**src/rtl/uart_tx_pkg.sv**
```systemverilog
// Shared constants for the UART transmitter: default baud divider, FIFO sizing
// and the FSM state encodings used by uart_tx.
package uart_tx_pkg;

    localparam int UART_TX_CLK_DIV = 104;
    localparam int UART_TX_FIFO_AW = 4;

    localparam logic [1:0] ST_IDLE  = 2'd0;
    localparam logic [1:0] ST_START = 2'd1;
    localparam logic [1:0] ST_DATA  = 2'd2;
    localparam logic [1:0] ST_STOP  = 2'd3;

endpackage

```
**src/rtl/uart_tx_fifo.sv**
```systemverilog
// Byte FIFO feeding the UART transmitter. The full and empty flags come from a
// registered occupancy count, so a push that sees full is dropped even if a pop happens in the same cycle.
module uart_tx_fifo
    import uart_tx_pkg::*;
#(
    parameter int AW = UART_TX_FIFO_AW
) (
    input  logic          clk,
    input  logic          rstn,
    input  logic          push,
    input  logic          pop,
    input  logic [7:0]    wdata,
    output logic [7:0]    rdata,
    output logic          full,
    output logic          empty,
    output logic [AW:0]   count
);

    localparam logic [AW:0] DEPTH = {1'b1, {AW{1'b0}}};

    logic [7:0]    mem [2**AW];
    logic [AW-1:0] wr_ptr;
    logic [AW-1:0] rd_ptr;
    logic [AW:0]   cnt;
    logic          do_push;
    logic          do_pop;

    assign full    = (cnt == DEPTH);
    assign empty   = (cnt == '0);
    assign count   = cnt;
    assign rdata   = mem[rd_ptr];
    assign do_push = rstn && push && !full;
    assign do_pop  = rstn && pop && !empty;

    always_ff @(posedge clk) begin
        if (!rstn) begin
            wr_ptr <= '0;
            rd_ptr <= '0;
            cnt    <= '0;
        end else begin
            if (do_push) wr_ptr <= wr_ptr + AW'(1);
            if (do_pop)  rd_ptr <= rd_ptr + AW'(1);
            case ({do_push, do_pop})
                2'b10:   cnt <= cnt + (AW+1)'(1);
                2'b01:   cnt <= cnt - (AW+1)'(1);
                default: cnt <= cnt;
            endcase
        end
    end

    // Storage carries no reset; reset empties the FIFO by clearing pointers and count.
    always_ff @(posedge clk) begin
        if (do_push) mem[wr_ptr] <= wdata;
    end

endmodule

```
**src/rtl/uart_tx.sv**
```systemverilog
// UART transmitter: 8N1 frames, CLK_DIV clocks per bit, fed from a small FIFO.
// Stop-to-start transitions pop the next byte directly so queued frames run back-to-back.
module uart_tx
    import uart_tx_pkg::*;
#(
    parameter int CLK_DIV = UART_TX_CLK_DIV,
    parameter int FIFO_AW = UART_TX_FIFO_AW
) (
    input  logic       clk_i,
    input  logic       rstn_i,
    input  logic [7:0] rx_i,
    input  logic       rx_i_v,
    output logic       full_o,
    output logic       ovf_o,
    output logic       busy_o,
    output logic       tx_o
);

    localparam logic [15:0] BAUD_LAST = 16'(CLK_DIV - 1);

    logic [1:0]         state;
    logic [15:0]        baud_cnt;
    logic [2:0]         bit_idx;
    logic [7:0]         shift;
    logic               baud_end;
    logic               fifo_pop;
    logic               fifo_empty;
    logic [7:0]         fifo_rdata;
    logic [FIFO_AW:0]   fifo_count;

    uart_tx_fifo #(
        .AW(FIFO_AW)
    ) u_fifo (
        .clk   (clk_i),
        .rstn  (rstn_i),
        .push  (rx_i_v),
        .pop   (fifo_pop),
        .wdata (rx_i),
        .rdata (fifo_rdata),
        .full  (full_o),
        .empty (fifo_empty),
        .count (fifo_count)
    );

    assign baud_end = (baud_cnt == BAUD_LAST);
    assign fifo_pop = !fifo_empty && ((state == ST_IDLE) || (state == ST_STOP && baud_end));

    always_ff @(posedge clk_i) begin
        if (!rstn_i) begin
            state    <= ST_IDLE;
            baud_cnt <= '0;
            bit_idx  <= '0;
            shift    <= '0;
        end else begin
            case (state)
                ST_IDLE: begin
                    if (fifo_pop) begin
                        shift    <= fifo_rdata;
                        baud_cnt <= '0;
                        state    <= ST_START;
                    end
                end
                ST_START: begin
                    if (baud_end) begin
                        baud_cnt <= '0;
                        bit_idx  <= '0;
                        state    <= ST_DATA;
                    end else begin
                        baud_cnt <= baud_cnt + 16'd1;
                    end
                end
                ST_DATA: begin
                    if (baud_end) begin
                        baud_cnt <= '0;
                        shift    <= {1'b0, shift[7:1]};
                        bit_idx  <= bit_idx + 3'd1;
                        if (bit_idx == 3'd7) state <= ST_STOP;
                    end else begin
                        baud_cnt <= baud_cnt + 16'd1;
                    end
                end
                ST_STOP: begin
                    if (baud_end) begin
                        baud_cnt <= '0;
                        if (fifo_pop) begin
                            shift <= fifo_rdata;
                            state <= ST_START;
                        end else begin
                            state <= ST_IDLE;
                        end
                    end else begin
                        baud_cnt <= baud_cnt + 16'd1;
                    end
                end
                default: state <= ST_IDLE;
            endcase
        end
    end

    // Line and status are registered from the current state, so the line trails the FSM by one clock.
    always_ff @(posedge clk_i) begin
        if (!rstn_i) begin
            tx_o   <= 1'b1;
            busy_o <= 1'b0;
            ovf_o  <= 1'b0;
        end else begin
            case (state)
                ST_START: tx_o <= 1'b0;
                ST_DATA:  tx_o <= shift[0];
                default:  tx_o <= 1'b1;
            endcase
            busy_o <= (state != ST_IDLE) || (fifo_count != '0);
            ovf_o  <= rx_i_v && full_o;
        end
    end

endmodule

```
**config.mk**
```make
export PLATFORM = asap7
export DESIGN_NAME = uart_tx
export DESIGN_NICKNAME = d
export VERILOG_FILES = /design/src/rtl/uart_tx_pkg.sv /design/src/rtl/uart_tx_fifo.sv /design/src/rtl/uart_tx.sv
export SDC_FILE = /design/constraint.sdc
export NUM_CORES = 1
export LEC_CHECK = 0
export BUFFER_PORTS_ARGS = -buffer_cell BUFx2_ASAP7_75t_R
export CAP_MARGIN = 0
export CELL_PAD_IN_SITES_DETAIL_PLACEMENT = 1
export CELL_PAD_IN_SITES_GLOBAL_PLACEMENT = 2
export CORE_MARGIN = 1
export CORE_UTILIZATION = 38
export CORNER = BC
export CTS_CLUSTER_DIAMETER = 10
export DETAILED_ROUTE_END_ITERATION = 6
export PLACE_DENSITY = 0.84
export SYNTH_ARGS = -nofsm -noshare
export SYNTH_HDL_FRONTEND = slang
export SYNTH_SLANG_ARGS = --single-unit
```
**constraint.sdc**
```tcl
# times in ps, capacitances in fF
create_clock -name clk_i -period 270 [get_ports clk_i]
set_input_delay 27 -clock clk_i [delete_from_list [all_inputs] [get_ports clk_i]]
set_output_delay 27 -clock clk_i [all_outputs]
set_load 2 [all_outputs]
```
==> run metrics, run 1 <==
drt pass-1 iters 3; Hold Violations, Final 0; share of cells above drive strength 1 25.40%; Place WS 2.778 ps; drt wl/cell 2.196 um; routed wire length 2512 um; dominant cells by area after synthesis DFFHQNx1 42%, AO21x1 11%, NOR2x1 9.4%; Die ar. 400.2 um2; clk sinks 177; global-route track usage on M3 15.51%; Commonest cells post-synth 177 x DFFHQNx1, 152 x AO21x1, 132 x NOR2x1; M4 Use GR 1.641%; DP HPWL 1711 um; Fin Setup TNS 0 ps; DRT iter0 DRCs 183; synthesis-stage register bit count 177; min Tclk post-route 263.6 ps; GRT Total Usage 7.677%; required time of the critical path 325 ps; mapped cell area 123.2 um2; Final Cycle Share 97.62%; fin nets 1012; Primary FF master, synth DFFHQNx1; worst hold path class in -> reg; routed via count 8150; Syn-to-layout area delta 8.165%; Setup CP Type reg -> reg; Peak Freq 3.794 GHz; net count after synthesis 995; CTS tree done; die height 20.01 um; Tightest Pin Transition 95.02 ps; first-pass GRT wire length 3912 um; Max Root-Sink Buffers 2; io pins 15; Placer Congestion 0.5517; peak supply drop 7.134 mV; CTS buffer count 17; Slew Limit Fails 0; status finished, final reports clean; gr busiest metal M2; post-placement cell count 1101; maxcap violations 0; row cnt 66; total power draw 3.269 mW; Avg Inst Size Synth 0.1255 um2; Critical Path Source Type register; Pwr per Cell Area 24530 nW/um2; Layout fillers 1938; Final Setup Violations 0; Cells after Synth 982; Clock Skews 4.488 ps; Post-Layout Cell Count 1144; vias in the first global route 7552; ANT cells 0; latest clock arrival within the worst-skew pair 64 ps; register area share after synthesis 41.89%; Core Area 319.5 um2; total grt overflow 0; Synth cell types 34; DRC Markers 0; Async SR Flop Fraction 0%; ANT nets after route 0; RSZ-0062 raised after global routing false; YS warnings 1; Starting Density 38.57%; Worst Setup End Kind register; routed vias/inst 7.124; clock slew at reported path FFs 14 ps; cell leakage power 87.03 nW; M2 usage 18.74%; I/O Buffers 14; largest net degree at the start of global routing 32; crit path DAT 319 ps; most common cell in the netlist DFFHQNx1; Synth top area share 41.89%; worst-path fanout max 3; Reg2Reg Setup Slack 6 ps; die width 20.01 um; CTS root buffer BUFx4; Fin Hold WS 8.573 ps; largest area contributor in the netlist DFFHQNx1; CTS H-Tree Depth 4; relative slew slack 70.31%; setup ws final 6.427 ps
[registers in the layout, summed over array words and instances (netlist names), named ones only]
register,cells
baud_cnt,16
bit_idx,3
busy_o,1
ovf_o,1
shift,8
state,2
tx_o,1
u_fifo.count,5
u_fifo.mem,128
u_fifo.rd_ptr,4
u_fifo.wr_ptr,4
[placed cells by master, fill, tap and decap left out, types with 3 or more instances in the layout]
| cell | count |
|---|---|
| NOR3x1 | 4 |
| OAI21x1 | 8 |
| BUFx2 | 26 |
| OA211x2 | 54 |
| AO32x1 | 4 |
| BUFx3 | 40 |
| OA21x2 | 29 |
| OR5x1 | 4 |
| NOR2x1 | 132 |
| INVx6 | 4 |
| OR4x1 | 4 |
| XNOR2x2 | 6 |
| OR3x1 | 42 |
| BUFx10 | 16 |
| AND3x1 | 24 |
| NAND2x1 | 73 |
| INVx1 | 95 |
| AO21x1 | 152 |
| AO33x2 | 5 |
| DFFHQNx2 | 3 |
| AND5x2 | 3 |
| AO22x1 | 4 |
| AND5x1 | 3 |
| INVx3 | 4 |
| AND2x2 | 38 |
| DFFHQNx1 | 174 |
| OR2x2 | 8 |
| AND4x1 | 12 |
| BUFx6f | 7 |
| XOR2x2 | 3 |
| AOI21x1 | 14 |
[power breakdown]
| part | internal, mW | total, mW | switching [mW] | leakage (nW) |
|---|---|---|---|---|
| clock network | 0.407 | 0.828 | 0.421 | 4.40 |
| logic | 0.573 | 1.14 | 0.565 | 57.8 |
| registers | 1.20 | 1.30 | 0.0991 | 24.8 |
[layer usage]
metal  up-vias  routed length, um
M7           -                  0
M6           0                  0
M5           0                 25
M4          24                107
M3         224               1219
M2        4591               1159
M1        3311                  -
[final cells by class]
| type | count | area [um2] | area share, % |
|---|---|---|---|
| clock buffers | 20 | 3.674 | 2.757 |
| clock inverters | 12 | 1.852 | 1.389 |
| inverters | 95 | 4.155 | 3.118 |
| multi-input cells | 636 | 61.75 | 46.33 |
| flip-flops and latches | 177 | 51.66 | 38.76 |
| well taps | 132 | 3.849 | 2.888 |
| repair buffers | 72 | 6.342 | 4.759 |
[path summary, 6_finish.rpt]
kind                             start  cells past startpoint                      endpoint
max          baud_cnt[12]$_SDFFE_PN0P_                     10  u_fifo.count[3]$_SDFFE_PN0P_
min                            rx_i[1]                      3   u_fifo.mem[10][1]$_DFFE_PP_
max reg2reg  baud_cnt[12]$_SDFFE_PN0P_                     10  u_fifo.count[3]$_SDFFE_PN0P_
min reg2reg      shift[7]$_SDFFE_PN0P_                      2         shift[7]$_SDFFE_PN0P_
[through the flow]
stage	instance area (um2)	utilization (%)
3_5_place_dp	126.9	39.73
5_1_grt	133.3	41.72
3_3_place_gp	126.9	39.73
2_1_floorplan	123.4	-
4_1_cts	133.3	41.71
6_report	133.3	41.72
[what timing repair did]
item / CTS / global route
resized for setup: 0 / 1
hold endpoints to repair: 86 / 0
setup endpoints to repair: 0 / 1
setup buffers: 0 / 0
hold buffers: 11 / 0
[cell families after synthesis]
kind of cell	count (synthesis)	synth area share [%]
flops	177	41.89
simple gates	351	26.16
xor+xnor	9	1.171
buf+inv	169	8.094
fa+ha+maj	2	0.3313
compound gates	274	22.35
[worst max-delay path: stages, from the launching register on]
cell and delay, ps:
DFFHQNx1 42, AND4x1 27, AND4x1 28, AO31x2 19, AND3x4 23, FAx1 20, INVx1 16, FAx1 21
NAND3x1 20, AND4x1 24, AO21x1 12
Power figures use the tool's default switching activity.
==> run 2, diff against run 1 <==
Settings changed: CORE_UTILIZATION 38 to 39, CTS_BUF_LIST set to BUFx8_ASAP7_75t_R, PLACE_DENSITY 0.84 to 0.86.
==> run 2 against run 1 <==
Effect of this change:
- non-clock buffer count down 2
- cell area down 0.98%
- sequential power about the same
- first-iteration DRC count up 15%
- critical endpoint unchanged
- count of clock-buffer cells in the layout down 2
- die area down 2.3%
- total power down 3.1%
- worst setup slack better by 6.8 ps
- combinational power about the same
- largest cell class unchanged
- utilization up 0.74 points
- worst hold slack better by 1.8 ps
==> run metrics, run 2 (synthesized netlist as in run 1, its figures left out) <==
status finished, final reports clean; Placer Congestion 0.5638 (+2.2%); total grt overflow 0 (unchanged); routed via count 8050 (-1.2%); DRC Markers 0 (unchanged); cell leakage power 86.11 nW (-1.1%); clock slew at reported path FFs 16 ps (about the same); peak supply drop 8.001 mV (+12%); crit path DAT 298 ps (-20 ps); row cnt 65 (-1.5%); CTS H-Tree Depth 4 (unchanged); most flop-heavy register u_fifo.mem; vias in the first global route 7601 (+0.65%); post_cts resized 0 (unchanged); biggest regs u_fifo.mem: 128 flops, baud_cnt: 16 flops, shift: 8 flops; largest net degree at the start of global routing 32 (unchanged); share of cells above drive strength 1 25.05% (-0.35 points); max FFs per register 128 (unchanged); Final Setup Violations 0 (unchanged); worst-path fanout max 3 (unchanged); Reg2Reg Setup Slack 13 ps (+7 ps); drt wl/cell 2.192 um (-0.17%); Syn-to-layout area delta 7.100%; Starting Density 39.64% (+1.1 points); Tightest Pin Transition 103.7 ps (+8.643 ps); Max Root-Sink Buffers 2 (unchanged); commonest non-fill, non-tap cell in the layout DFFHQNx1; Fin Setup TNS 0 ps (unchanged); Fin Hold WS 10.40 ps (+1.831 ps); required time of the critical path 312 ps (-13 ps); io pins 15 (unchanged); Slew Limit Fails 0 (unchanged); CTS root buffer BUFx8; first-pass GRT wire length 3960 um (+1.2%); DRT iter0 DRCs 210 (+15%); I/O Buffers 14 (unchanged); CTS tree done; die height 19.77 um (-1.2%); Worst Setup EP u_fifo.count[3]$_SDFFE_PN0P_; CTS buffer count 17 (unchanged); Critical path origin baud_cnt[12]$_SDFFE_PN0P_; latest clock arrival within the worst-skew pair 51 ps (-13 ps); reg2reg end u_fifo.count[3]$_SDFFE_PN0P_; Pwr per Cell Area 24000 nW/um2 (-2.2%); fin nets 1010 (-0.20%); Worst Setup End Kind register; routed vias/inst 7.061 (-0.88%); Peak Freq 3.895 GHz (+2.7%); Final Cycle Share 95.09% (-2.5 points); Die ar. 391.0 um2 (-2.3%); Critical Path Source Type register; drt pass-1 iters 4 (+1); Setup CP Type reg -> reg; DP HPWL 1726 um (+0.85%); routed wire length 2499 um (-0.52%); Clock Skews 4.204 ps (-0.2840 ps); worst hold path class in -> reg; most frequent cells in the layout 175 x DFFHQNx1, 152 x AO21x1, 132 x NOR2x1; worst reg2reg path depth 10 (unchanged); maxcap violations 0 (unchanged); GRT Total Usage 8.003% (+0.33 points); min Tclk post-route 256.7 ps (-6.840 ps); clk sinks 177 (unchanged); reg2reg start baud_cnt[12]$_SDFFE_PN0P_; Core Area 310.8 um2 (-2.7%); ANT cells 0 (unchanged); Layout fillers 1930 (-0.41%); relative slew slack 67.61% (-2.7 points); Hold Violations, Final 0 (unchanged); die width 19.77 um (-1.2%); ANT nets after route 0 (unchanged)
==> run 2: cell count changes in the layout (fill, tap and decap cells not counted), sizes merged <==
cell | previous run | this run
INV | 104 | 108
CKINVDC | 3 | 1
BUF | 92 | 88
==> run 2: worst max-delay path, cell delays in order (launching register included) <==
cell and delay, ps:
DFFHQNx1 42, AND4x1 27, AND4x1 29, AO31x2 19, AND3x4 24, FAx1 16, INVx1 14, FAx1 20
NAND3x1 21, AND4x1 24, AO21x1 12
==> run 2: per-stage QoR <==
stage / worst slack (ps) / instance area [um2] / total power, mW / util (%) / instances
after global placement: 10.56 / 127.0 / 2.447 / 40.84 / 1104
after global routing: -0.04632 / 132.0 / 3.261 / 42.45 / 1140
after detailed placement: 7.539 / 127.0 / 2.454 / 40.84 / 1104
after floorplan: -11.35 / 123.4 / 2.302 / - / 982
after CTS: 9.255 / 131.8 / 3.172 / 42.40 / 1138
final: 13.27 / 132.0 / 3.167 / 42.45 / 1140
==> run 2: report_power, final <==
group	leakage (nW)	switching (mW)	total, mW	internal [mW]
registers	24.8	0.0956	1.30	1.20
logic	57.6	0.552	1.12	0.571
clock network	3.75	0.408	0.745	0.337
==> run 2: worst min path at each step <==
stage	from	to	slack (ps)	cells past startpoint
3_3_place_gp	rx_i_v	ovf_o$_SDFF_PN0_	42	2
6_report	rx_i[1]	u_fifo.mem[11][1]$_DFFE_PP_	10	2
4_1_cts	rx_i[1]	u_fifo.mem[11][1]$_DFFE_PP_	9	2
5_1_grt	rx_i[1]	u_fifo.mem[11][1]$_DFFE_PP_	9	2
3_5_place_dp	rx_i_v	ovf_o$_SDFF_PN0_	43	2
2_1_floorplan	rx_i_v	ovf_o$_SDFF_PN0_	27	1
==> run 2: layout make-up <==
type	instances	area [um2]	area share, %
Timing Repair Buffer	70	5.949	4.508
Clock buffer	18	3.149	2.386
Tap cell	130	3.791	2.873
Inverter	95	4.155	3.149
Clock inverter	14	1.531	1.160
Sequential cell	177	51.64	39.13
Multi-Input combinational cell	636	61.75	46.79
==> run 2: layer usage <==
metal	routed length [um]	GRT usage (%)	up-vias
M1	-	-	3307
M2	1121	19.73	4498
M3	1226	16.12	223
M4	128	1.657	22
M5	23	1.301	0
M6	0	0	0
M7	0	0	-
==> run 2: timing repair <==
| item | 4_1_cts | 5_1_grt |
|---|---|---|
| setup buffers | 0 | 2 |
| setup endpoints to repair | 0 | 1 |
| hold buffers | 2 | 0 |
| hold endpoints to repair | 1 | 0 |
==> run 3, diff against run 2 <==
==> constraint.sdc (replaced) <==
# times in ps, capacitances in fF
create_clock -name clk_i -period 270 [get_ports clk_i]
set_input_delay 13.5 -clock clk_i [delete_from_list [all_inputs] [get_ports clk_i]]
set_output_delay 13.5 -clock clk_i [all_outputs]
set_load 2 [all_outputs]
==> run 3 against run 2 <==
Effect of this change:
- count of clock-buffer cells in the layout fell by 1
- worst hold slack got worse by 10 ps
- utilization barely moved
- clock skew fell by 0.39 ps
- non-clock buffer count did not move
- sequential power barely moved
- sequential share of layout area barely moved
- global-route usage barely moved
- critical path type unchanged
==> run metrics, run 3 (synthesized netlist as in run 1, its figures left out) <==
Placer Congestion 0.5465 (-3.1%); Slew Limit Fails 0 (unchanged); die height 19.77 um (unchanged); crit path DAT 302 ps (+4 ps); max FFs per register 128 (unchanged); share of cells above drive strength 1 24.80% (-0.25 points); DRC Markers 0 (unchanged); status finished, final reports clean; GRT Total Usage 7.973% (-0.030 points); routed vias/inst 7.167 (+1.5%); CTS root buffer BUFx8; reg2reg start baud_cnt[12]$_SDFFE_PN0P_; Fin Setup TNS 0 ps (unchanged); first-pass GRT wire length 3943 um (-0.43%); Die ar. 391.0 um2 (unchanged); ANT nets after route 0 (unchanged); Peak Freq 3.824 GHz (-1.8%); Pwr per Cell Area 23750 nW/um2 (-1.0%); Comb power frac 36.3% (+0.8 points); Critical Path Source Type register; worst-path fanout max 3 (unchanged); Setup CP Type reg -> reg; drt wl/cell 2.202 um (+0.46%); io pins 15 (unchanged); Syn-to-layout area delta 7.194% (about the same); min Tclk post-route 261.5 ps (+4.758 ps); Final Cycle Share 96.85% (+1.8 points); reg2reg end u_fifo.count[3]$_SDFFE_PN0P_; drt pass-1 iters 4 (unchanged); part of the power in the clock network 22.4% (-1.1 points); most frequent cells in the layout 175 x DFFHQNx1, 152 x AO21x1, 132 x NOR2x1; total grt overflow 0 (unchanged); fin nets 1010 (unchanged); CTS buffer count 17 (unchanged); required time of the critical path 311 ps (about the same); I/O Buffers 14 (unchanged); post-placement cell count 1098 (-0.54%); CTS H-Tree Depth 4 (unchanged); most flop-heavy register u_fifo.mem; DRT iter0 DRCs 178 (-15%); Post-Layout Cell Count 1138 (-0.18%); relative slew slack 68.22% (+0.62 points); Critical path origin baud_cnt[12]$_SDFFE_PN0P_; biggest regs u_fifo.mem: 128 flops, baud_cnt: 16 flops, shift: 8 flops; clock slew at reported path FFs 16 ps (about the same); Worst Setup End Kind register; worst reg2reg path depth 10 (unchanged); Core Area 310.8 um2 (unchanged); routed via count 8156 (+1.3%); latest clock arrival within the worst-skew pair 50 ps (about the same); die width 19.77 um (unchanged); Clock Skews 3.812 ps (-0.3920 ps); sw frac 33.18% (-0.16 points); Starting Density 39.64% (unchanged); cell leakage power 86.14 nW (about the same); CTS tree done; Tightest Pin Transition 101.7 ps (-1.978 ps); DP HPWL 1671 um (-3.2%); Final Setup Violations 0 (unchanged); routed wire length 2506 um (+0.28%); Hold Violations, Final 0 (unchanged); row cnt 65 (unchanged); commonest non-fill, non-tap cell in the layout DFFHQNx1; worst hold path class in -> reg; Reg2Reg Setup Slack 9 ps (-5 ps); post_cts resized 0 (unchanged); P_sw 1.041 mW (-1.4%); peak supply drop 6.788 mV (-15%); fin util 42.49% (about the same); sequential share of power 41.3% (+0.3 points); vias in the first global route 7781 (+2.4%); largest net degree at the start of global routing 50 (+56%); ANT cells 0 (unchanged); Max Root-Sink Buffers 2 (unchanged); maxcap violations 0 (unchanged); Worst Setup EP u_fifo.count[3]$_SDFFE_PN0P_; internal power 2.096 mW (-0.69%); clk sinks 177 (unchanged); hold depth 2 (unchanged)
[run 3: per-stage QoR]
step	area [um2]	hold WS (ps)	power [mW]	setup slack [ps]
after global placement	126.8	28.70	2.453	10.62
after global routing	132.1	0.3958	3.229	-0.05837
final	132.1	0.2398	3.137	8.509
after detailed placement	126.8	28.63	2.459	4.944
after floorplan	123.4	13.51	2.302	-11.35
after CTS	131.9	0.2594	3.138	6.535
[run 3: cell type report]
cell class	count	area, um2
clock buffers	17	2.974
inverters	95	4.155
multi-input cells	636	61.75
clock inverters	13	1.516
flip-flops and latches	177	51.64
well taps	130	3.791
fillers	1892	178.8
repair buffers	70	6.255
[run 3: worst min path at each step]
stage               startpoint                     endpoint
CTS                    rx_i[0]  u_fifo.mem[14][0]$_DFFE_PP_
detailed placement      rx_i_v             ovf_o$_SDFF_PN0_
finish                 rx_i[0]  u_fifo.mem[13][0]$_DFFE_PP_
floorplan               rx_i_v             ovf_o$_SDFF_PN0_
global placement        rx_i_v             ovf_o$_SDFF_PN0_
global route           rx_i[0]  u_fifo.mem[13][0]$_DFFE_PP_
[run 3: repair_timing]
| item | 4_1_cts | 5_1_grt |
|---|---|---|
| setup endpoints to repair | 0 | 1 |
| setup buffers | 0 | 1 |
| endpoints found under the hold margin | 32 | 1 |
| hold buffers | 8 | 1 |
[run 3: power groups by stage]
stage	Clock [mW]	Combinational [mW]	Sequential [mW]
2_1_floorplan	0	0.978	1.32
3_3_place_gp	0	1.12	1.33
3_5_place_dp	0	1.13	1.33
4_1_cts	0.707	1.14	1.30
5_1_grt	0.734	1.19	1.30
6_report	0.701	1.14	1.30
[run 3: layer usage]
layer / up-vias / GRT usage, % / routed length, um
M1: 3305 / - / -
M2: 4577 / 19.21 / 1119
M3: 250 / 16.50 / 1233
M4: 24 / 1.476 / 126
M5: 0 / 1.385 / 26
M6: 0 / 0 / 0
M7: - / 0 / 0
[run 3: critical path, cell delays in order (launching register included)]
cell	delay, ps
DFFHQNx1	43
AND4x1	27
AND4x1	29
AO31x2	19
AND3x4	24
FAx1	17
INVx1	14
FAx1	21
NAND3x1	21
AND4x1	24
AO21x1	12
